`config.mk`:
```
export PLATFORM = ihp-sg13g2
export DESIGN_NAME = apb4_master_flat
export DESIGN_NICKNAME = d
export VERILOG_FILES = /design/src/rtl/apb4_master_pkg.sv /design/src/rtl/apb4_master_if.sv /design/src/rtl/apb4_mst_timeout.sv /design/src/rtl/dffer.sv /design/src/rtl/apb4_master.sv /design/src/flat_wrapper.sv
export SDC_FILE = /design/constraint.sdc
export NUM_CORES = 1
export LEC_CHECK = 0
export BUFFER_PORTS_ARGS = -buffer_cell sg13g2_buf_2
export CAP_MARGIN = 20
export CELL_PAD_IN_SITES_DETAIL_PLACEMENT = 1
export CELL_PAD_IN_SITES_GLOBAL_PLACEMENT = 1
export CORE_UTILIZATION = 42
export DETAILED_ROUTE_END_ITERATION = 10
export PLACE_DENSITY = 0.95
export SLEW_MARGIN = 20
export SYNTH_ARGS = -nofsm -noshare
export SYNTH_HDL_FRONTEND = slang
export SYNTH_SLANG_ARGS = --single-unit
```
`constraint.sdc`:
```
create_clock -name clk_i -period 2.7 [get_ports clk_i]
set_clock_uncertainty 0.05 [all_clocks]
set_input_delay 0 -clock clk_i [delete_from_list [all_inputs] [get_ports clk_i]]
set_output_delay 0 -clock clk_i [all_outputs]
set_load 0.005 [all_outputs]
```
`src/rtl/apb4_master_pkg.sv`:
```
// Shared types and defaults for the APB4 initiator.
// Holds the FSM state encoding and the default bus/timeout sizing.
package apb4_master_pkg;

  localparam int DEF_ADDR_WIDTH     = 32;
  localparam int DEF_DATA_WIDTH     = 32;
  localparam int DEF_TIMEOUT_CYCLES = 256;

  typedef enum logic [1:0] {
    ST_IDLE   = 2'd0,
    ST_SETUP  = 2'd1,
    ST_ACCESS = 2'd2,
    ST_RESP   = 2'd3
  } apb4_mst_state_e;

  function automatic int strb_width(input int data_width);
    return data_width / 8;
  endfunction

endpackage

```
`src/rtl/apb4_master_if.sv`:
```
// Request/response channel plus APB4 bus seen by the initiator.
// Signal names follow the initiator's port list; the master modport is the initiator's view.
interface apb4_master_if #(
  parameter int ADDR_WIDTH = 32,
  parameter int DATA_WIDTH = 32
);
  localparam int STRB_WIDTH = DATA_WIDTH / 8;

  // Both channels use valid/ready: a beat transfers on the rising clock edge
  // where valid and ready are both high; valid may not wait on ready.
  logic                  req_valid_i;
  logic                  req_ready_o;
  logic                  req_write_i;
  logic [ADDR_WIDTH-1:0] req_addr_i;
  logic [DATA_WIDTH-1:0] req_wdata_i;
  logic [STRB_WIDTH-1:0] req_strb_i;
  logic [2:0]            req_prot_i;

  logic                  rsp_valid_o;
  logic                  rsp_ready_i;
  logic [DATA_WIDTH-1:0] rsp_rdata_o;
  logic                  rsp_err_o;
  logic                  rsp_timeout_o;

  logic [ADDR_WIDTH-1:0] paddr_o;
  logic [2:0]            pprot_o;
  logic                  psel_o;
  logic                  penable_o;
  logic                  pwrite_o;
  logic [DATA_WIDTH-1:0] pwdata_o;
  logic [STRB_WIDTH-1:0] pstrb_o;
  logic                  pready_i;
  logic [DATA_WIDTH-1:0] prdata_i;
  logic                  pslverr_i;

  modport master (
    input  req_valid_i, req_write_i, req_addr_i, req_wdata_i, req_strb_i, req_prot_i,
    output req_ready_o,
    output rsp_valid_o, rsp_rdata_o, rsp_err_o, rsp_timeout_o,
    input  rsp_ready_i,
    output paddr_o, pprot_o, psel_o, penable_o, pwrite_o, pwdata_o, pstrb_o,
    input  pready_i, prdata_i, pslverr_i
  );

  modport slave (
    output req_valid_i, req_write_i, req_addr_i, req_wdata_i, req_strb_i, req_prot_i,
    input  req_ready_o,
    input  rsp_valid_o, rsp_rdata_o, rsp_err_o, rsp_timeout_o,
    output rsp_ready_i,
    input  paddr_o, pprot_o, psel_o, penable_o, pwrite_o, pwdata_o, pstrb_o,
    output pready_i, prdata_i, pslverr_i
  );

endinterface

```
`src/rtl/apb4_mst_timeout.sv`:
```
// Clearable saturating ACCESS-cycle counter; expired marks the last allowed cycle.
// LIMIT = 0 keeps expired low forever.
module apb4_mst_timeout #(
  parameter int LIMIT = 256
) (
  input  logic clk_i,
  input  logic rst_n_i,
  input  logic clear,
  input  logic enable,
  output logic expired
);

  localparam int             CW   = (LIMIT > 1) ? $clog2(LIMIT) : 1;
  localparam logic [CW-1:0]  LAST = CW'((LIMIT > 0) ? LIMIT - 1 : 0);

  logic [CW-1:0] count;

  always_ff @(posedge clk_i or negedge rst_n_i) begin
    if (!rst_n_i)                     count <= '0;
    else if (clear)                   count <= '0;
    else if (enable && count != LAST) count <= count + 1'b1;
  end

  // The count equals the index of the current ACCESS cycle, so the flag is
  // high during the LIMIT-th cycle of a stalled transfer.
  assign expired = (LIMIT != 0) && (count == LAST);

endmodule

```
`src/rtl/dffer.sv`:
```
// Enable register with asynchronous active-low reset to a parameterised value.
module dffer #(
  parameter int               WIDTH   = 1,
  parameter logic [WIDTH-1:0] RST_VAL = '0
) (
  input  logic             clk_i,
  input  logic             rst_n_i,
  input  logic             en,
  input  logic [WIDTH-1:0] d,
  output logic [WIDTH-1:0] q
);

  always_ff @(posedge clk_i or negedge rst_n_i) begin
    if (!rst_n_i)  q <= RST_VAL;
    else if (en)   q <= d;
  end

endmodule

```
`src/rtl/apb4_master.sv`:
```
// APB4 initiator: turns one valid/ready request into a single APB4 transfer
// and returns a response carrying read data, slave error and timeout status.
module apb4_master
  import apb4_master_pkg::*;
#(
  parameter int ADDR_WIDTH     = DEF_ADDR_WIDTH,
  parameter int DATA_WIDTH     = DEF_DATA_WIDTH,
  parameter int TIMEOUT_CYCLES = DEF_TIMEOUT_CYCLES
) (
  input  logic            clk_i,
  input  logic            rst_n_i,
  apb4_master_if.master   bus,
  output apb4_mst_state_e dbg_state
);

  localparam int STRB_WIDTH = strb_width(DATA_WIDTH);

  apb4_mst_state_e state;
  logic            req_ready;
  logic            psel;
  logic            penable;
  logic            rsp_valid;

  logic            req_fire;
  logic            in_access;
  logic            access_done;
  logic            expired;

  assign req_fire    = req_ready && bus.req_valid_i;
  assign in_access   = (state == ST_ACCESS);
  assign access_done = in_access && (bus.pready_i || expired);

  apb4_mst_timeout #(
    .LIMIT(TIMEOUT_CYCLES)
  ) u_timeout (
    .clk_i   (clk_i),
    .rst_n_i (rst_n_i),
    .clear   (state == ST_SETUP),
    .enable  (in_access && !bus.pready_i),
    .expired (expired)
  );

  always_ff @(posedge clk_i or negedge rst_n_i) begin
    if (!rst_n_i) begin
      state     <= ST_IDLE;
      req_ready <= 1'b1;
      psel      <= 1'b0;
      penable   <= 1'b0;
      rsp_valid <= 1'b0;
    end else begin
      case (state)
        ST_IDLE: begin
          if (req_fire) begin
            state     <= ST_SETUP;
            req_ready <= 1'b0;
            psel      <= 1'b1;
          end
        end
        ST_SETUP: begin
          state   <= ST_ACCESS;
          penable <= 1'b1;
        end
        ST_ACCESS: begin
          if (access_done) begin
            state     <= ST_RESP;
            psel      <= 1'b0;
            penable   <= 1'b0;
            rsp_valid <= 1'b1;
          end
        end
        ST_RESP: begin
          if (bus.rsp_ready_i) begin
            state     <= ST_IDLE;
            rsp_valid <= 1'b0;
            req_ready <= 1'b1;
          end
        end
        default: state <= ST_IDLE;
      endcase
    end
  end

  // APB request fields load once at acceptance and then hold; reads carry
  // zero data and strobes on the bus.
  logic [ADDR_WIDTH-1:0] paddr;
  logic                  pwrite;
  logic [DATA_WIDTH-1:0] pwdata;
  logic [STRB_WIDTH-1:0] pstrb;
  logic [2:0]            pprot;
  logic [DATA_WIDTH-1:0] wdata_d;
  logic [STRB_WIDTH-1:0] strb_d;

  assign wdata_d = bus.req_write_i ? bus.req_wdata_i : '0;
  assign strb_d  = bus.req_write_i ? bus.req_strb_i  : '0;

  dffer #(.WIDTH(ADDR_WIDTH)) u_paddr (
    .clk_i(clk_i), .rst_n_i(rst_n_i), .en(req_fire), .d(bus.req_addr_i), .q(paddr)
  );
  dffer #(.WIDTH(1)) u_pwrite (
    .clk_i(clk_i), .rst_n_i(rst_n_i), .en(req_fire), .d(bus.req_write_i), .q(pwrite)
  );
  dffer #(.WIDTH(DATA_WIDTH)) u_pwdata (
    .clk_i(clk_i), .rst_n_i(rst_n_i), .en(req_fire), .d(wdata_d), .q(pwdata)
  );
  dffer #(.WIDTH(STRB_WIDTH)) u_pstrb (
    .clk_i(clk_i), .rst_n_i(rst_n_i), .en(req_fire), .d(strb_d), .q(pstrb)
  );
  dffer #(.WIDTH(3)) u_pprot (
    .clk_i(clk_i), .rst_n_i(rst_n_i), .en(req_fire), .d(bus.req_prot_i), .q(pprot)
  );

  // Response fields load on the last ACCESS cycle; pready wins over expiry,
  // so a missing pready there can only mean a timeout.
  logic [DATA_WIDTH-1:0] rdata_d;
  logic                  err_d;
  logic                  timeout_d;
  logic [DATA_WIDTH-1:0] rsp_rdata;
  logic                  rsp_err;
  logic                  rsp_timeout;

  assign rdata_d   = (bus.pready_i && !pwrite) ? bus.prdata_i : '0;
  assign err_d     = bus.pready_i ? bus.pslverr_i : 1'b1;
  assign timeout_d = !bus.pready_i;

  dffer #(.WIDTH(DATA_WIDTH)) u_rsp_rdata (
    .clk_i(clk_i), .rst_n_i(rst_n_i), .en(access_done), .d(rdata_d), .q(rsp_rdata)
  );
  dffer #(.WIDTH(1)) u_rsp_err (
    .clk_i(clk_i), .rst_n_i(rst_n_i), .en(access_done), .d(err_d), .q(rsp_err)
  );
  dffer #(.WIDTH(1)) u_rsp_timeout (
    .clk_i(clk_i), .rst_n_i(rst_n_i), .en(access_done), .d(timeout_d), .q(rsp_timeout)
  );

  assign bus.req_ready_o   = req_ready;
  assign bus.rsp_valid_o   = rsp_valid;
  assign bus.rsp_rdata_o   = rsp_rdata;
  assign bus.rsp_err_o     = rsp_err;
  assign bus.rsp_timeout_o = rsp_timeout;
  assign bus.paddr_o       = paddr;
  assign bus.pprot_o       = pprot;
  assign bus.psel_o        = psel;
  assign bus.penable_o     = penable;
  assign bus.pwrite_o      = pwrite;
  assign bus.pwdata_o      = pwdata;
  assign bus.pstrb_o       = pstrb;
  assign dbg_state         = state;

endmodule

```
`src/flat_wrapper.sv`:
```
// flat-port wrapper written by rule: the top's interface ports become plain ports
module apb4_master_flat import apb4_master_pkg::*;
#(
  parameter int ADDR_WIDTH     = DEF_ADDR_WIDTH,
  parameter int DATA_WIDTH     = DEF_DATA_WIDTH,
  parameter int TIMEOUT_CYCLES = DEF_TIMEOUT_CYCLES
)
  (clk_i, rst_n_i, dbg_state, bus_req_valid_i, bus_req_write_i, bus_req_addr_i, bus_req_wdata_i, bus_req_strb_i, bus_req_prot_i, bus_req_ready_o, bus_rsp_valid_o, bus_rsp_rdata_o, bus_rsp_err_o, bus_rsp_timeout_o, bus_rsp_ready_i, bus_paddr_o, bus_pprot_o, bus_psel_o, bus_penable_o, bus_pwrite_o, bus_pwdata_o, bus_pstrb_o, bus_pready_i, bus_prdata_i, bus_pslverr_i);
  apb4_master_if #(.ADDR_WIDTH(ADDR_WIDTH), .DATA_WIDTH(DATA_WIDTH)) bus_i ();
  input  logic clk_i;
  input  logic rst_n_i;
  output apb4_mst_state_e dbg_state;
  input wire logic [$bits(bus_i.req_valid_i)-1:0] bus_req_valid_i;
  input wire logic [$bits(bus_i.req_write_i)-1:0] bus_req_write_i;
  input wire logic [$bits(bus_i.req_addr_i)-1:0] bus_req_addr_i;
  input wire logic [$bits(bus_i.req_wdata_i)-1:0] bus_req_wdata_i;
  input wire logic [$bits(bus_i.req_strb_i)-1:0] bus_req_strb_i;
  input wire logic [$bits(bus_i.req_prot_i)-1:0] bus_req_prot_i;
  output wire logic [$bits(bus_i.req_ready_o)-1:0] bus_req_ready_o;
  output wire logic [$bits(bus_i.rsp_valid_o)-1:0] bus_rsp_valid_o;
  output wire logic [$bits(bus_i.rsp_rdata_o)-1:0] bus_rsp_rdata_o;
  output wire logic [$bits(bus_i.rsp_err_o)-1:0] bus_rsp_err_o;
  output wire logic [$bits(bus_i.rsp_timeout_o)-1:0] bus_rsp_timeout_o;
  input wire logic [$bits(bus_i.rsp_ready_i)-1:0] bus_rsp_ready_i;
  output wire logic [$bits(bus_i.paddr_o)-1:0] bus_paddr_o;
  output wire logic [$bits(bus_i.pprot_o)-1:0] bus_pprot_o;
  output wire logic [$bits(bus_i.psel_o)-1:0] bus_psel_o;
  output wire logic [$bits(bus_i.penable_o)-1:0] bus_penable_o;
  output wire logic [$bits(bus_i.pwrite_o)-1:0] bus_pwrite_o;
  output wire logic [$bits(bus_i.pwdata_o)-1:0] bus_pwdata_o;
  output wire logic [$bits(bus_i.pstrb_o)-1:0] bus_pstrb_o;
  input wire logic [$bits(bus_i.pready_i)-1:0] bus_pready_i;
  input wire logic [$bits(bus_i.prdata_i)-1:0] bus_prdata_i;
  input wire logic [$bits(bus_i.pslverr_i)-1:0] bus_pslverr_i;
  assign bus_i.req_valid_i = bus_req_valid_i;
  assign bus_i.req_write_i = bus_req_write_i;
  assign bus_i.req_addr_i = bus_req_addr_i;
  assign bus_i.req_wdata_i = bus_req_wdata_i;
  assign bus_i.req_strb_i = bus_req_strb_i;
  assign bus_i.req_prot_i = bus_req_prot_i;
  assign bus_req_ready_o = bus_i.req_ready_o;
  assign bus_rsp_valid_o = bus_i.rsp_valid_o;
  assign bus_rsp_rdata_o = bus_i.rsp_rdata_o;
  assign bus_rsp_err_o = bus_i.rsp_err_o;
  assign bus_rsp_timeout_o = bus_i.rsp_timeout_o;
  assign bus_i.rsp_ready_i = bus_rsp_ready_i;
  assign bus_paddr_o = bus_i.paddr_o;
  assign bus_pprot_o = bus_i.pprot_o;
  assign bus_psel_o = bus_i.psel_o;
  assign bus_penable_o = bus_i.penable_o;
  assign bus_pwrite_o = bus_i.pwrite_o;
  assign bus_pwdata_o = bus_i.pwdata_o;
  assign bus_pstrb_o = bus_i.pstrb_o;
  assign bus_i.pready_i = bus_pready_i;
  assign bus_i.prdata_i = bus_prdata_i;
  assign bus_i.pslverr_i = bus_pslverr_i;
  apb4_master #(.ADDR_WIDTH(ADDR_WIDTH), .DATA_WIDTH(DATA_WIDTH), .TIMEOUT_CYCLES(TIMEOUT_CYCLES)) u_core (.clk_i(clk_i), .rst_n_i(rst_n_i), .bus(bus_i), .dbg_state(dbg_state));
endmodule
```
`ihp-sg13g2_excerpts/config.mk`:
```
# Some lines of ihp-sg13g2/config.mk
# A value set with ?= is a default, which the design's own settings replace.
export DONT_USE_CELLS += \
sg13g2_lgcp_1 \
sg13g2_sighold \
sg13g2_slgcp_1 \
sg13g2_dfrbp_2
export CORE_MARGIN ?= 17.5
export PLACE_DENSITY ?= 0.65
export MIN_ROUTING_LAYER    ?= Metal2
export MAX_ROUTING_LAYER    ?= Metal5
```
`ihp-sg13g2_excerpts/tech.lef`:
```
# Some lines of ihp-sg13g2/lef/sg13g2_tech.lef
LAYER Metal2
  TYPE ROUTING ;
  DIRECTION VERTICAL ;
  PITCH 0.48 ;
  WIDTH 0.20 ;
END Metal2
LAYER Metal3
  TYPE ROUTING ;
  DIRECTION HORIZONTAL ;
  PITCH 0.42 ;
  WIDTH 0.20 ;
END Metal3
LAYER Metal4
  TYPE ROUTING ;
  DIRECTION VERTICAL ;
  PITCH 0.48 ;
  WIDTH 0.20 ;
END Metal4
LAYER Metal5
  TYPE ROUTING ;
  DIRECTION HORIZONTAL ;
  PITCH 0.42 ;
  WIDTH 0.20 ;
END Metal5
# Some lines of ihp-sg13g2/lef/sg13g2_stdcell.lef
SITE CoreSite
  CLASS CORE ;
  SIZE 0.48 BY 3.78 ;
END CoreSite
```
`ihp-sg13g2_excerpts/setRC.tcl`:
```
# Some lines of ihp-sg13g2/setRC.tcl
# kohm/um and pF/um, for estimates until the routed wires are extracted.
set_layer_rc -layer Metal2 -resistance 2.53519E-03 -capacitance 1.69121E-04
set_layer_rc -layer Metal3 -resistance 1.54329E-03 -capacitance 1.82832E-04
set_layer_rc -layer Metal4 -resistance 6.31424E-04 -capacitance 1.66454E-04
set_layer_rc -layer Metal5 -resistance 6.84051E-04 -capacitance 8.57431E-05
set_wire_rc -signal -resistance 2.07259E-03 -capacitance 1.73072E-04
set_wire_rc -clock -resistance 2.48603E-03 -capacitance 1.44812E-04
```
`ihp-sg13g2_excerpts/cells.lib`:
```
/* Excerpt of the cell library that the flow read, with its values unchanged. It holds, for a
   selection of cell families, the type with the most total area after synthesis of run 1. It also
   covers part of the worst setup path after layout of run 1. Delay tables are given for some arcs
   of that path. Of an arc's conditions, only those that set its delay on the path are kept. Other
   cells, attributes and tables are omitted. */
/* ihp-sg13g2/lib/sg13g2_stdcell_typ_1p20V_25C.lib */
library (sg13g2_stdcell_typ_1p20V_25C) {
  delay_model : table_lookup;
  capacitive_load_unit (1,pf);
  leakage_power_unit : "1pW";
  time_unit : "1ns";
  voltage_unit : "1V";
  nom_temperature : 25;
  nom_voltage : 1.2;
  operating_conditions (sg13g2_stdcell_typ_1p20V_25C) {
    process : 1;
    temperature : 25;
    voltage : 1.2;
  }
  lu_table_template (TIMING_DELAY_7x7ds1) {
    variable_1 : input_net_transition;
    variable_2 : total_output_net_capacitance;
  }
  cell (sg13g2_a21o_1) {
    area : 12.7008;
    cell_leakage_power : 158.296;
    pin (X) {
      direction : "output";
      function : "((A1*A2)+B1)";
      max_capacitance : 0.3;
    }
    pin (A1) {
      direction : "input";
      capacitance : 0.00271758;
    }
    pin (A2) {
      direction : "input";
      capacitance : 0.00280734;
    }
    pin (B1) {
      direction : "input";
      capacitance : 0.00263163;
    }
  }
  cell (sg13g2_a22oi_1) {
    area : 10.8486;
    pin (Y) {
      direction : "output";
      function : "!((A1*A2)+(B1*B2))";
      max_capacitance : 0.3;
      timing () {
        related_pin : "A2";
        timing_sense : negative_unate;
        timing_type : combinational;
        when : "(A1 * B1)";
        cell_rise (TIMING_DELAY_7x7ds1) {
          index_1 ("0.0186, 0.0966, 0.174, 0.3294, 0.6408, 1.263, 2.5074");
          index_2 ("0.001, 0.0234, 0.039, 0.0648, 0.108, 0.18, 0.3");
          values ( \
            "0.0613914, 0.19217, 0.281642, 0.430346, 0.678371, 1.09188, 1.78201", \
            "0.0914372, 0.225951, 0.315976, 0.46448, 0.713476, 1.12657, 1.81727", \
            "0.110246, 0.254308, 0.345001, 0.493732, 0.742196, 1.15669, 1.84546", \
            "0.135567, 0.304329, 0.400462, 0.552075, 0.801306, 1.21529, 1.90483", \
            "0.166234, 0.383976, 0.495571, 0.660718, 0.918833, 1.33579, 2.02576", \
            "0.19977, 0.497113, 0.636707, 0.833165, 1.12242, 1.56313, 2.26241", \
            "0.24372, 0.647254, 0.836079, 1.09066, 1.4424, 1.95054, 2.70573" \
          );
        }
      }
    }
    pin (A1) {
      direction : "input";
      capacitance : 0.00310361;
    }
    pin (A2) {
      direction : "input";
      capacitance : 0.00309569;
    }
    pin (B1) {
      direction : "input";
      capacitance : 0.00303787;
    }
    pin (B2) {
      direction : "input";
      capacitance : 0.00301539;
    }
  }
  cell (sg13g2_dfrbpq_1) {
    area : 48.9888;
    cell_leakage_power : 510.516;
    pin (Q) {
      direction : "output";
      function : "IQ";
      max_capacitance : 0.3;
      timing () {
        related_pin : "CLK";
        timing_sense : non_unate;
        timing_type : rising_edge;
        cell_rise (TIMING_DELAY_7x7ds1) {
          index_1 ("0.0186, 0.0966, 0.174, 0.3294, 0.6408, 1.263, 2.5074");
          index_2 ("0.001, 0.0234, 0.039, 0.0648, 0.108, 0.18, 0.3");
          values ( \
            "0.156312, 0.221556, 0.264872, 0.336742, 0.456284, 0.655461, 0.98727", \
            "0.193883, 0.259702, 0.303134, 0.374646, 0.494267, 0.693571, 1.02603", \
            "0.219552, 0.28525, 0.328671, 0.400172, 0.519756, 0.718981, 1.05283", \
            "0.258003, 0.323679, 0.367198, 0.438686, 0.558207, 0.75734, 1.0894", \
            "0.313349, 0.378983, 0.422406, 0.494019, 0.613563, 0.812697, 1.14462", \
            "0.389671, 0.455303, 0.498808, 0.570266, 0.689911, 0.889149, 1.22102", \
            "0.492522, 0.55849, 0.601935, 0.673454, 0.793027, 0.992345, 1.32417" \
          );
        }
      }
    }
    pin (CLK) {
      direction : "input";
      capacitance : 0.00276968;
    }
    pin (D) {
      direction : "input";
      capacitance : 0.00141962;
    }
    pin (RESET_B) {
      direction : "input";
      capacitance : 0.00508666;
    }
    ff (IQ,IQN) {
      clear : "RESET_B'";
      clocked_on : "CLK";
      next_state : "D";
    }
  }
  cell (sg13g2_mux2_1) {
    area : 18.144;
    cell_leakage_power : 246.339;
    pin (X) {
      direction : "output";
      function : "(!S*A0)+(S*A1)";
      max_capacitance : 0.3;
    }
    pin (A0) {
      direction : "input";
      capacitance : 0.00278055;
    }
    pin (A1) {
      direction : "input";
      capacitance : 0.00288461;
    }
    pin (S) {
      direction : "input";
      capacitance : 0.00505031;
    }
  }
  cell (sg13g2_nand2_1) {
    area : 7.2576;
    cell_leakage_power : 81.2456;
    pin (Y) {
      direction : "output";
      function : "!(A*B)";
      max_capacitance : 0.3;
    }
    pin (A) {
      direction : "input";
      capacitance : 0.00288593;
    }
    pin (B) {
      direction : "input";
      capacitance : 0.00297812;
    }
  }
  cell (sg13g2_nand4_1) {
    area : 10.8864;
    pin (Y) {
      direction : "output";
      function : "!(A*B*C*D)";
      max_capacitance : 0.3;
      timing () {
        related_pin : "A";
        timing_sense : negative_unate;
        timing_type : combinational;
        cell_fall (TIMING_DELAY_7x7ds1) {
          index_1 ("0.0186, 0.0966, 0.174, 0.3294, 0.6408, 1.263, 2.5074");
          index_2 ("0.001, 0.0234, 0.039, 0.0648, 0.108, 0.18, 0.3");
          values ( \
            "0.0571422, 0.23621, 0.358715, 0.560983, 0.899797, 1.46363, 2.40448", \
            "0.0832838, 0.269501, 0.392465, 0.595222, 0.934148, 1.49842, 2.43911", \
            "0.101703, 0.302745, 0.426483, 0.629321, 0.968394, 1.53301, 2.47339", \
            "0.128065, 0.362824, 0.492718, 0.69756, 1.03638, 1.60097, 2.54196", \
            "0.166688, 0.458366, 0.607765, 0.829731, 1.17673, 1.74079, 2.68016", \
            "0.222943, 0.598115, 0.783269, 1.04512, 1.43144, 2.02012, 2.9652", \
            "0.306275, 0.798252, 1.03454, 1.36326, 1.83016, 2.50546, 3.51282" \
          );
        }
      }
    }
    pin (A) {
      direction : "input";
      capacitance : 0.00287103;
    }
    pin (B) {
      direction : "input";
      capacitance : 0.00301034;
    }
    pin (C) {
      direction : "input";
      capacitance : 0.00302907;
    }
    pin (D) {
      direction : "input";
      capacitance : 0.00299934;
    }
  }
  cell (sg13g2_o21ai_1) {
    area : 9.072;
    cell_leakage_power : 126.64;
    pin (Y) {
      direction : "output";
      function : "!((A1+A2)*B1)";
      max_capacitance : 0.3;
    }
    pin (A1) {
      direction : "input";
      capacitance : 0.00337155;
    }
    pin (A2) {
      direction : "input";
      capacitance : 0.0033406;
    }
    pin (B1) {
      direction : "input";
      capacitance : 0.00320963;
    }
  }
}
```
Word level (Yosys, flattened, before mapping)
Cells that the tools add are included. Widths: inputs -> output; s select.

Input bits: 110. Register bits after elaboration: 120.

Eq/ne operators: 8. Reduce and logical (&&, ||, !) cells: 19. Multiplexer cells: 20. Add/subtract/negate cells: 1.

Operators with widths (number): $mux 32 (2); $mux 8 (2); $reduce_and 3->1 (4); $reduce_bool 2->1 (5); $add 8x1->8 const B (1); $eq 8x8->1 const B (1); $ne 8x8->1 const B (1); $pmux 1 s2 (4); $pmux 2 s4 (1); $mux 1 (7); $mux 2 (3); $logic_and 1x1->1 (5); $eq 2x2->1 const B (2); $mux 4 (1); $ne 2x2->1 const B (2); $eq 2x1->1 const B (1); $logic_not 1->1 (2); $logic_not 2->1 (1); $ne 2x1->1 const B (1); $reduce_and 2->1 (1); $logic_or 1x1->1 (1).

Longest topological paths before layout
Gate-level depths: netlist of run 1.

Depth after elaboration: 5. Depth in mapped cells: 7. Mapped depth without buffers: 4.

Modules after synthesis
Synthesis of run 1 repeated with hierarchy kept, for this count alone.

Cells, all modules: 376. Area, all modules: 9679.8 um^2.

Modules (own cells, without submodules): dffer at u_core.u_paddr ... (area an instance 2333.3 um^2, instances 3, seq. area each 1567.6 um^2, cells an instance 68); apb4_master (area an instance 1246.5 um^2, instances 1, seq. area each 293.9 um^2, cells an instance 106); apb4_mst_timeout (area an instance 762.0 um^2, instances 1, seq. area each 391.9 um^2, cells an instance 46); dffer at u_core.u_pstrb (area an instance 268.5 um^2, instances 1, seq. area each 196.0 um^2, cells an instance 8); dffer at u_core.u_pprot (area an instance 201.4 um^2, instances 1, seq. area each 147.0 um^2, cells an instance 6); dffer at u_core.u_pwrite ... (area an instance 67.1 um^2, instances 3, seq. area each 49.0 um^2, cells an instance 2).

Least setup slack after synthesis of run 1
Ideal clock, no wire load.

Path kind: flip-flop to flip-flop. Start point: register u_core.u_timeout.count[0]. End point: register u_core.u_rsp_rdata.q[10]. Slack: 1634 ps. Library setup time: 119 ps. Stages on the path, launching flop included: 7. Arrival time: 898 ps. Clock period less this slack: 1066 ps. Cell sequence: dfrbpq_1 -> nand4_1 -> nor2_2 -> o21ai_1 -> buf_4 -> buf_8 -> a21o_1.

Longest elaborated chain between the ends: 3.

Ends and longest elaborated chain: from (decl) (RTL line apb4_mst_timeout.sv:16) `logic [CW-1:0] count;`; from (signal assigned) (RTL line apb4_mst_timeout.sv:21) `else if (enable && count != LAST) count <= count + 1'b1;`; $eq 8x8->1 (RTL line apb4_mst_timeout.sv:26) `assign expired = (LIMIT != 0) && (count == LAST);`; $logic_or 1x1->1 (RTL line apb4_master.sv:31) `assign access_done = in_access && (bus.pready_i || expired);`; $logic_and 1x1->1 (RTL line apb4_master.sv:31); to (signal assigned) (RTL line dffer.sv:14) `if (!rst_n_i) q <= RST_VAL;`; to (signal assigned) (RTL line dffer.sv:15) `else if (en) q <= d;`; to (decl) (RTL line dffer.sv:10) `output logic [WIDTH-1:0] q`.

Every way passes these cells. A chain may end at the register's enable or synchronous reset.

Final worst setup path of run 1
Start point: register u_core.u_timeout.count[0]. End point: register u_core.u_rsp_err.q.

Longest elaborated chain between the ends: 3.

Ends and longest elaborated chain (RTL line): $eq 8x8->1 (apb4_mst_timeout.sv:26); $logic_or 1x1->1 (apb4_master.sv:31); $logic_and 1x1->1 (apb4_master.sv:31); to (signal assigned) (dffer.sv:14); to (signal assigned) (dffer.sv:15); to (decl) (dffer.sv:10).

Every way passes these cells.

The excerpt's cells in the synthesized netlist of run 1
Cells by type: dfrbpq_1 (number 120, area of all instances 5878.7 um^2); mux2_1 (number 38, area of all instances 689.5 um^2); nand2_1 (number 76, area of all instances 551.6 um^2); a21o_1 (number 35, area of all instances 444.5 um^2); o21ai_1 (number 38, area of all instances 344.7 um^2); nand4_1 (number 3, area of all instances 32.7 um^2); a22oi_1 (number 1, area of all instances 10.8 um^2); types not in the excerpt (23) (number 109, area of all instances 1028.8 um^2); all cells (number 420, area of all instances 8981.2 um^2).

Slew, load and delay along the final worst setup path of run 1
Loads are pin plus wire capacitance. Wire resistance can move a delay away from a plain table lookup.

Path kind: flip-flop to flip-flop. Launch clock arrival: 0.3572 ns.

Arcs: dfrbpq_1 (timing arc CLK -> Q, transitions rise -> rise, input wire delay 0.0000 ns, input slew 0.0250 ns, load 0.0267 pF, cell delay 0.2335 ns); nand4_1 (timing arc A -> Y, transitions rise -> fall, input wire delay 0.0005 ns, input slew 0.1142 ns, load 0.0242 pF, cell delay 0.2828 ns); nor2_2 (timing arc A -> Y, transitions fall -> rise, input wire delay 0.0004 ns, input slew 0.2891 ns, load 0.0237 pF, cell delay 0.1896 ns); o21ai_1 (timing arc A2 -> Y, transitions rise -> fall, input wire delay 0.0003 ns, input slew 0.1414 ns, load 0.0360 pF, cell delay 0.2393 ns); a22oi_1 (timing arc A2 -> Y, transitions fall -> rise, input wire delay 0.0003 ns, input slew 0.2224 ns, load 0.0086 pF, cell delay 0.1697 ns); dlygate4sd3_1 (timing arc A -> X, transitions rise -> rise, input wire delay 0.0001 ns, input slew 0.1172 ns, load 0.0073 pF, cell delay 0.4156 ns).

Arrival time: 1.8894 ns. Required time: 2.8854 ns. Slack: 0.9959 ns.

==> results.py, run 1 <==
metrics = {
    "cts": {
        "cts_max_path_buffers": 3,
        "cts_max_level": 5,
        "cts_tree": "done",
        "cts.clk_slew.worst_paths_ns": 0.03,
        "post_cts.resized_instances": 0,
        "num_cts_buffers": 49,
        "numClockSinks": 120,
        "cts_post_setup_buffers_inserted": 0,
        "clock_tree.root_cell": "buf_8",
        "clk-insertion-delay-late_ns": 0.36,
    },
    "drt": {
        "dr.pass1.iters": 4,
        "route.vias.total": 5234,
        "wl_metal2_um": 20100,
        "drt_iter0_markers": 374,
        "dr_wl_metal3_um": 10500,
        "drcViolationCount": 0,
        "highest_layer": "Metal4",
        "routed-wl-metal4_um": 1470,
        "route.detailed.wl_per_inst_um": 37.3,
        "via_per_inst": 6.09,
        "postRouteAntennaNets": 0,
        "postRouteWirelength_um": 32100,
    },
    "setup_path": {
        "critical_path.endpoint_type": "flip-flop",
        "timing.reg2reg.setup_slack_ns": 1.0,
        "timing.critical_path.from_type": "flip-flop",
        "rr_worst_depth": 5,
        "worstPathMaxFanout": 6,
        "timing_worst_setup_path_type": "flip-flop to flip-flop",
        "crit_required_ns": 2.89,
        "worst-endpoint-arrival_ns": 1.89,
    },
    "floorplan": {
        "die-width_um": 181,
        "initial_standard_cell_utilization_of_the_core": 0.428,
        "row_count": 38,
        "floorplan.tapcells": 0,
        "floorplan.die_area_um2": 32800,
        "die_height_um": 181,
        "core_area_um2": 21000,
        "top_level_ports": 222,
    },
    "synthesis": {
        "synthTopCellsByCount": "dfrbpq_1 (120), nand2_1 (76), mux2_1 (38), o21ai_1 (38), a21o_1 (35)",
        "ys_seq_elements": 120,
        "mapped_cells": 420,
        "yosys_top_cell_area_share": 0.655,
        "netlist.top_cell.by_area": "dfrbpq_1",
        "synthMostInstantiatedCell": "dfrbpq_1",
        "synth.distinct_cells": 30,
        "synth_area_per_cell_um2": 21.4,
        "synth.top_cells.by_area": "dfrbpq_1 (65%), mux2_1 (7.7%), nand2_1 (6.1%)",
        "synth.cell_area_um2": 8980,
        "yosys_most_used_dff": "dfrbpq_1",
        "yosysWarningCount": 1,
        "synth.yosys.seq_area_share": 0.655,
        "postSynthNetCount": 530,
    },
    "hold_path": {
        "worst_hold_path_type": "input port to flip-flop",
        "instance_count_along_the_most_critical_hold_path": 3,
    },
    "global_routing": {
        "overflow": 0,
        "grt_pass1_vias": 5275,
        "gr-usage-all-layers": 0.130,
        "grt_first_pass_wirelength_um": 46700,
        "antenna_found_initial": 0,
        "grt_max_degree": 17,
    },
    "power": {
        "vdd_ir_drop_max_uv": 5580,
        "leakage_uw": 0.446,
        "report.power.total_uw": 8010,
        "power.density_cell_area_nw_per_um2": 539,
    },
    "placed_design": {
        "dpl_worst_slack_ns": 1.19,
        "hpwl_um": 18700,
        "final_gp_congestion": 0.582,
        "io_buffers": 221,
    },
    "flow_run": {
        "cap_violations": 0,
    },
    "sta": {
        "max_fanout_violation_count": 1,
        "timing.final.max_slew_violations": 0,
        "worst_max_slew_pin_slew_ns": 0.379,
        "final.period_utilization": 0.631,
        "timing.final.ws_setup_ns": 0.996,
        "holdWs_ns": 0.150,
        "maxSlewHeadroom": 0.849,
        "min_period_ns": 1.70,
        "finalSetupViolCount": 0,
        "timing_hold_violations_final": 0,
        "rsz0062_at_grt": "no",
        "max_clock_freq_mhz": 587,
        "timing.setup.tns_ns": 0,
    },
    "outcome": {
        "violated_checks": "fanout limit",
        "run_status": "complete, but fails checks",
    },
    "final_layout": {
        "flip_flop_and_latch_area_um2": 5880,
        "antenna_cells_inserted": 0,
        "final.fill_count": 1194,
        "drive_gt1_frac": 0.321,
        "area_growth_pct": 65.4,
        "multi_input_area_um2": 2800,
        "fin_nets": 964,
        "final_util": 0.709,
    },
}
==> path summary, 6_finish.rpt <==
check                                          startpoint                    end
worst min register to register       u_core.u_pwdata.q[9]   u_core.u_pwdata.q[9]
worst max-delay path            u_core.u_timeout.count[0]     u_core.u_rsp_err.q
max in group asynchronous                         rst_n_i  u_core.u_pwdata.q[18]
worst max register to register  u_core.u_timeout.count[0]     u_core.u_rsp_err.q
min in group asynchronous                         rst_n_i    u_core.u_paddr.q[4]
worst min-delay path                   bus_req_addr_i[12]   u_core.u_paddr.q[12]
==> logic make-up after synthesis <==
| logic type | count (synthesis) | share of synthesized area |
|---|---|---|
| AND/OR/NAND/NOR | 147 | 0.137 |
| flip-flops | 120 | 0.655 |
| AO/OA/AOI/OAI | 81 | 0.0968 |
| multiplexers | 38 | 0.0768 |
| buffers and inverters | 33 | 0.0333 |
| XOR/XNOR | 1 | 0.00162 |
==> flip-flops by register name, summed over array words and instances, names as in the netlist <==
name,flops
u_core.bus.penable_o,1
u_core.bus.psel_o,1
u_core.bus.req_ready_o,1
u_core.bus.rsp_valid_o,1
u_core.dbg_state,2
u_core.u_paddr.q,32
u_core.u_pprot.q,3
u_core.u_pstrb.q,4
u_core.u_pwdata.q,32
u_core.u_pwrite.q,1
u_core.u_rsp_err.q,1
u_core.u_rsp_rdata.q,32
u_core.u_rsp_timeout.q,1
u_core.u_timeout.count,8
==> layout by cell type, fill, tap and decap left out, drive strengths merged, types with 2 or more instances in the layout <==
master and instances:
buf 322, dlygate4sd3 134, dfrbpq 120, nand2 76, o21ai 38, mux2 38, a21o 35, and2 34
inv 17, nor2 12, a21oi 6, nand3 4, nand2b 4, nand4 3, nor2b 3, nor4 3
nor3 3, and3 2
==> worst max-delay path, stage by stage (launching register included) <==
cell           delay [ns]
dfrbpq_1             0.23
nand4_1              0.28
nor2_2               0.19
o21ai_1              0.24
a22oi_1              0.17
dlygate4sd3_1        0.42
==> repair_timing <==
| item | 4_1_cts | 5_1_grt |
|---|---|---|
| endpoints found under the setup margin | 0 | 0 |
| hold buffers | 134 | 0 |
| hold endpoints to repair | 129 | 0 |
==> per-stage QoR <==
| stage | cells | area, µm² |
|---|---|---|
| floorplan | 420 | 8980 |
| global placement | 669 | 11100 |
| detailed placement | 669 | 11100 |
| CTS | 860 | 14900 |
| global route | 860 | 14900 |
| finish | 860 | 14900 |
==> final cells by class <==
cell class | count | area share
Sequential cell | 120 | 0.396
Clock inverter | 8 | 0.00293
Inverter | 9 | 0.00330
Clock buffer | 49 | 0.101
Multi-Input combinational cell | 267 | 0.189
Timing Repair Buffer | 407 | 0.308
==> layer usage <==
layer / vias to the layer above / GRT usage
Metal1: 2394 / -
Metal2: 2642 / 0.400
Metal3: 198 / 0.147
Metal4: 0 / 0.00506
Metal5: - / 0
==> where the power goes <==
group	internal, µW	switching, µW
combinational	920	798
sequential	3450	334
clock	1760	743
Note: power is estimated with default switching activity, not from simulation.
==> run 2: changes to the inputs <==
- CORE_UTILIZATION: 42 -> 39
- PLACE_DENSITY: 0.95 -> 0.93
- clock period: 2.7 -> 1.7 ns (I/O delays scaled with it)
==> run 2 against run 1 <==
The flow still finishes with violations (fanout limit). Sequential cell count did not move. Combinational power is 56% higher. Largest power group unchanged. First-iteration DRC count fell by 1.9%. Largest cell class unchanged. Worst setup slack worse by 0.86 ns. Non-clock buffer count is 4 higher. Critical endpoint unchanged. Fmax increased by 8.6%. Critical path type unchanged.
==> results.py, run 2 (synthesis gave the netlist of run 1 again) <==
metrics = {
    "drt": {
        "routed-wl-metal4_um": 1760,
        "via_per_inst": 5.95,
        "highest_layer": "Metal4",
        "dr.pass1.iters": 4,
        "drcViolationCount": 0,
        "route.vias.total": 5145,
        "postRouteAntennaNets": 0,
        "wl_metal2_um": 18900,
        "postRouteWirelength_um": 31300,
        "route.detailed.wl_per_inst_um": 36.2,
        "dr_wl_metal3_um": 10600,
        "drt_iter0_markers": 367,
    },
    "sta": {
        "min_period_ns": 1.57,
        "max_clock_freq_mhz": 638,
        "max_fanout_violation_count": 1,
        "timing.final.max_slew_violations": 0,
        "maxSlewHeadroom": 0.861,
        "timing_hold_violations_final": 0,
        "final.period_utilization": 0.923,
        "holdWs_ns": 0.109,
        "worst_max_slew_pin_slew_ns": 0.349,
        "timing.setup.tns_ns": 0,
        "finalSetupViolCount": 0,
    },
    "power": {
        "leakage_uw": 0.526,
        "cellInternalPower_uw": 9710,
        "switching_power_summed_over_all_nets_uw": 2870,
        "seq_power_share": 0.475,
        "vdd_ir_drop_max_uv": 13700,
        "comb_power_share": 0.213,
        "clock_power_share": 0.312,
        "p_sw_frac": 0.228,
        "power.density_cell_area_nw_per_um2": 847,
    },
    "setup_path": {
        "path_cells": "nand4_1, buf_2, nor2_2, o21ai_1, buf_1, a22oi_1, dlygate4sd3_1",
        "worst_path_max_delay_cell": "dlygate4sd3_1",
        "critPathMaxStageDelay_ns": 0.39,
        "r2r_start": "u_core.u_timeout.count[4]",
        "timing_worst_setup_path_type": "flip-flop to flip-flop",
        "worst-endpoint-arrival_ns": 1.75,
        "worstPathMaxFanout": 8,
        "crit_required_ns": 1.89,
        "cp-startpoint": "u_core.u_timeout.count[4]",
        "critical_path.endpoint_type": "flip-flop",
        "timing.critical_path.from_type": "flip-flop",
    },
    "floorplan": {
        "top_level_ports": 222,
        "die_height_um": 187,
        "floorplan.die_area_um2": 34900,
        "die-width_um": 187,
        "row_count": 39,
        "core_area_um2": 22300,
        "initial_standard_cell_utilization_of_the_core": 0.403,
        "floorplan.tapcells": 0,
    },
    "final_layout": {
        "area_growth_pct": 65.3,
        "final_util": 0.666,
        "antenna_cells_inserted": 0,
        "most_common_cell_after_layout_fill_and_taps_aside": "buf_2",
        "fin_nets": 968,
        "layout.cell_area.non_filler_um2": 14800,
        "reg_top3": "u_core.u_paddr.q: 32 flops, u_core.u_pwdata.q: 32 flops, u_core.u_rsp_rdata.q: 32 flops",
        "layout.cells.non_filler": 864,
        "layout_common_cells": "buf_2 (223), dlygate4sd3_1 (130), dfrbpq_1 (120), nand2_1 (76), buf_1 (58)",
        "drive_gt1_frac": 0.321,
    },
    "global_routing": {
        "gr-usage-all-layers": 0.119,
        "grt_first_pass_wirelength_um": 45000,
        "grt_pass1_vias": 5240,
        "antenna_found_initial": 0,
        "grt_max_degree": 17,
        "overflow": 0,
    },
    "cts": {
        "clock_tree.root_cell": "buf_8",
        "cts_max_level": 5,
        "cts.clk_slew.worst_paths_ns": 0.03,
        "clk-insertion-delay-late_ns": 0.37,
        "num_cts_buffers": 49,
        "cts_tree": "done",
        "cts_max_path_buffers": 3,
        "post_cts.resized_instances": 0,
        "numClockSinks": 120,
    },
    "placed_design": {
        "hpwl_um": 18600,
        "post-place-cells": 675,
        "final_gp_congestion": 0.579,
        "placed_cell_area_um2": 11200,
        "io_buffers": 221,
    },
    "outcome": {
        "violated_checks": "fanout limit",
        "run_status": "complete, but fails checks",
    },
    "flow_run": {
        "cap_violations": 0,
    },
    "hold_path": {
        "hold_path_startpoint": "bus_req_write_i",
        "worst_hold_path_type": "input port to flip-flop",
    },
}
## run 2: repair_timing
item | 4_1_cts | 5_1_grt
hold buffers | 129 | 1
endpoints found under the hold margin | 115 | 3
setup buffers | 0 | 2
setup endpoints to repair | 0 | 3
## run 2: per-stage QoR
| step | setup WS (ns) | power, µW |
|---|---|---|
| after CTS | 0.0640 | 12400 |
| after floorplan | 0.634 | 6870 |
| after global routing | -0.000815 | 13100 |
| after global placement | 0.406 | 8120 |
| final | 0.132 | 12600 |
| after detailed placement | 0.330 | 8280 |
## run 2: path summary, 6_finish.rpt
check	endpoint	slack [ns]	depth (start not counted)
worst max-delay path	u_core.u_rsp_err.q	0.13	7
worst min-delay path	u_core.u_pwdata.q[16]	0.11	5
worst max register to register	u_core.u_rsp_err.q	0.13	7
worst min register to register	u_core.u_pwdata.q[16]	0.23	2
max in group asynchronous	u_core.u_paddr.q[28]	0.73	5
min in group asynchronous	u_core.u_rsp_rdata.q[7]	0.39	3
## run 2: layout make-up
| class | instances | area (µm²) |
|---|---|---|
| multi-input cells | 267 | 2800 |
| clock buffers | 49 | 1500 |
| inverters | 9 | 49.0 |
| clock inverters | 8 | 43.5 |
| fillers | 1320 | 7440 |
| flip-flops and latches | 120 | 5880 |
| repair buffers | 411 | 4570 |
## run 2: power by group through the flow
stage	clock network (µW)	registers (µW)	logic, µW
after floorplan	0	5860	1010
after global placement	0	5890	2230
after detailed placement	0	5940	2340
after CTS	3920	5940	2580
after global routing	4100	6070	2900
final	3930	5970	2680
## run 2: layer usage
| metal | GRT usage | up-vias |
|---|---|---|
| Metal4 | 0.00850 | 0 |
| Metal5 | 0 | - |
| Metal3 | 0.141 | 210 |
| Metal1 | - | 2407 |
| Metal2 | 0.350 | 2528 |
## run 2: critical path, delay by kind of cell, from the launching register on
family                 cells  cell delay, ns
and+or+nand+nor            2            0.22
buffers and inverters      3            0.68
DFF                        1            0.24
AOI/OAI and AO/OA          2            0.23
==> run 3: changes to the inputs <==
- CORE_MARGIN: default -> 35
- CORE_UTILIZATION: 39 -> 41
- CTS_BUF_LIST: default -> sg13g2_buf_16
- SYNTH_HIERARCHICAL: default -> 1
==> run 3 against run 2 <==
The flow still finishes with violations (fanout limit). First-iteration DRC count is 17% lower. Cell area is 4.8% higher. Via count is 6.4% lower. Utilization is 2.1 points higher. Critical path type unchanged. Critical endpoint is now u_core/u_rsp_err/q. Largest power group unchanged.
==> results.py, run 3 <==
metrics = {
    "global_routing": {
        "antenna_found_initial": 1,
        "metal2_usage": 0.261,
        "busiest_layer": "Metal2",
        "grt_max_degree": 17,
        "metal3_usage": 0.124,
        "grt_pass1_vias": 5192,
        "grt_first_pass_wirelength_um": 50300,
        "gr-usage-all-layers": 0.0939,
        "overflow": 0,
        "grt_use_metal4": 0.00668,
    },
    "sta": {
        "min_period_ns": 1.56,
        "finalSetupViolCount": 0,
        "rsz0062_at_grt": "no",
        "holdWs_ns": 0.0376,
        "timing.final.ws_setup_ns": 0.144,
        "maxSlewHeadroom": 0.889,
        "timing_hold_violations_final": 0,
        "max_fanout_violation_count": 1,
        "final.period_utilization": 0.915,
        "timing.setup.tns_ns": 0,
        "max_clock_freq_mhz": 643,
        "timing.final.max_slew_violations": 0,
        "worst_max_slew_pin_slew_ns": 0.279,
    },
    "setup_path": {
        "timing_worst_setup_path_type": "flip-flop to flip-flop",
        "critical_path.reg2reg.endpoint": "u_core/u_rsp_err/q",
        "path_cells": "and3_2, and4_1, o21ai_1, inv_2, buf_8, buf_2, mux2_1",
        "cp-startpoint": "u_core/u_timeout/count[5]",
        "critPathMaxStageDelay_ns": 0.22,
        "critical_path.endpoint_type": "flip-flop",
        "crit_required_ns": 1.81,
        "worstPathMaxFanout": 8,
        "timing.reg2reg.setup_slack_ns": 0.14,
        "r2r_start": "u_core/u_timeout/count[5]",
        "worst_path_max_delay_cell": "dfrbpq_1",
        "timing.critical_path.from_type": "flip-flop",
        "worst_setup_path_endpoint": "u_core/u_rsp_err/q",
        "worst-endpoint-arrival_ns": 1.67,
        "rr_worst_depth": 7,
    },
    "synthesis": {
        "synth.yosys.seq_area_share": 0.607,
        "mapped_cells": 376,
        "synth.distinct_cells": 26,
        "synth.top_cells.by_area": "dfrbpq_1 (61%), mux2_1 (19%), and2_1 (6.7%)",
        "postSynthNetCount": 486,
        "synthMostInstantiatedCell": "dfrbpq_1",
        "synth.cell_area_um2": 9680,
        "synthTopCellsByCount": "dfrbpq_1 (120), mux2_1 (101), and2_1 (72)",
        "ys_seq_elements": 120,
        "synth_area_per_cell_um2": 25.7,
        "yosys_top_cell_area_share": 0.607,
        "yosysWarningCount": 13,
        "yosys_most_used_dff": "dfrbpq_1",
        "netlist.top_cell.by_area": "dfrbpq_1",
    },
    "final_layout": {
        "final_util": 0.687,
        "multi_input_area_um2": 3100,
        "drive_gt1_frac": 0.367,
        "area_growth_pct": 60.7,
        "final.fill_count": 1207,
        "reg_top3": "u_core/u_paddr/q: 32 flops, u_core/u_pwdata/q: 32 flops, u_core/u_rsp_rdata/q: 32 flops",
        "flip_flop_and_latch_area_um2": 5880,
        "most_common_cell_after_layout_fill_and_taps_aside": "buf_2",
        "layout_common_cells": "buf_2 (226), dfrbpq_1 (120), dlygate4sd3_1 (111), mux2_1 (101), and2_1 (72)",
        "antenna_cells_inserted": 0,
        "fin_nets": 899,
    },
    "drt": {
        "dr.pass1.iters": 4,
        "route.vias.total": 4817,
        "route.detailed.wl_per_inst_um": 45.9,
        "postRouteAntennaNets": 0,
        "wl_metal2_um": 21700,
        "drt_iter0_markers": 304,
        "postRouteWirelength_um": 36500,
        "drcViolationCount": 0,
        "dr_wl_metal3_um": 13400,
        "routed-wl-metal4_um": 1370,
        "via_per_inst": 6.06,
    },
    "floorplan": {
        "row_count": 39,
        "floorplan.tapcells": 0,
        "core_area_um2": 22600,
        "top_level_ports": 222,
        "floorplan.die_area_um2": 50000,
        "die_height_um": 224,
        "initial_standard_cell_utilization_of_the_core": 0.427,
        "die-width_um": 224,
    },
    "power": {
        "seq_power_share": 0.416,
        "p_sw_frac": 0.224,
        "power.density_cell_area_nw_per_um2": 953,
        "leakage_uw": 0.546,
        "vdd_ir_drop_max_uv": 18500,
        "cellInternalPower_uw": 11500,
        "clock_power_share": 0.378,
        "switching_power_summed_over_all_nets_uw": 3320,
        "report.power.total_uw": 14800,
        "comb_power_share": 0.206,
    },
    "cts": {
        "cts_tree": "done",
        "clk-insertion-delay-late_ns": 0.28,
        "clock_tree.root_cell": "buf_16",
        "cts.clk_slew.worst_paths_ns": 0.02,
        "cts_post_setup_buffers_inserted": 0,
        "num_cts_buffers": 49,
        "cts_max_level": 5,
        "numClockSinks": 120,
        "cts_max_path_buffers": 3,
    },
    "placed_design": {
        "final_gp_congestion": 0.607,
        "dpl_worst_slack_ns": 0.0282,
        "io_buffers": 221,
        "hpwl_um": 22200,
    },
    "outcome": {
        "violated_checks": "fanout limit",
        "run_status": "complete, but fails checks",
    },
    "flow_run": {
        "cap_violations": 0,
    },
    "hold_path": {
        "worst_hold_path_type": "input port to flip-flop",
    },
}
run 3: cell count changes after synthesis, moves of 4 or more:
cell	change
o21ai_1	-34
a21oi_1	+4
a21o_1	-32
mux2_1	+63
nor2_1	-9
nand2_1	-71
inv_1	-4
buf_16	+12
and2_1	+38
buf_1	-15
mux2_2	+6
run 3: final cells by class:
type	count	area share
sequential	120	0.378
timing repair buffer	382	0.275
multi-input combinational	230	0.199
clock buffer	49	0.143
clock inverter	8	0.00280
inverter	6	0.00257
run 3: power by group through the flow:
stage / registers (µW) / clock network (µW) / logic (µW)
after global placement: 6030 / 0 / 2650
after floorplan: 5970 / 0 / 1470
after global routing: 6250 / 5770 / 3300
final: 6160 / 5610 / 3060
after detailed placement: 6070 / 0 / 2760
after CTS: 6090 / 5540 / 2960
run 3: timing repair:
action | 4_1_cts | 5_1_grt
endpoints found under the hold margin | 110 | 0
hold buffers | 111 | 0
endpoints found under the setup margin | 8 | 8
resized for setup | 1 | 1
run 3: critical path: cells and delay by family, from the launching register on:
family / cells / cell delay [ns]
flip-flops: 1 / 0.22
AND/OR/NAND/NOR: 2 / 0.36
buffers and inverters: 3 / 0.44
multiplexers: 1 / 0.20
AO/OA/AOI/OAI: 1 / 0.16
run 3: cells by family (layout without fill, tap and decap cells):
logic type,count (synthesis),after routing,synth area share
buffers and inverters,26,445,0.0722
AOI/OAI and AO/OA,18,18,0.0182
DFF,120,120,0.607
and+or+nand+nor,105,105,0.101
muxes,107,107,0.202
run 3: metal layers:
| metal | up-vias | part of all wire |
|---|---|---|
| Metal5 | - | 0 |
| Metal1 | 2235 | - |
| Metal3 | 128 | 0.37 |
| Metal2 | 2454 | 0.60 |
| Metal4 | 0 | 0.038 |
run 3: worst min path at each step:
stage                      startpoint                    end  slack (ns)  cells past startpoint
global route          bus_req_write_i  u_core/u_pwdata/q[31]        0.04                      3
detailed placement  bus_req_prot_i[1]    u_core/u_pprot/q[1]        0.14                      2
finish                bus_req_write_i  u_core/u_pwdata/q[31]        0.04                      3
CTS                   bus_req_write_i  u_core/u_pwdata/q[31]       0.009                      3
global placement    bus_req_prot_i[1]    u_core/u_pprot/q[1]        0.14                      2
floorplan                     rst_n_i   u_core/bus.penable_o        0.05                      0
run 3: stage by stage:
step / cells / instance area [µm²]
floorplan: 376 / 9680
global placement: 626 / 11500
detailed placement: 627 / 11500
CTS: 795 / 15600
global route: 795 / 15600
finish: 795 / 15600
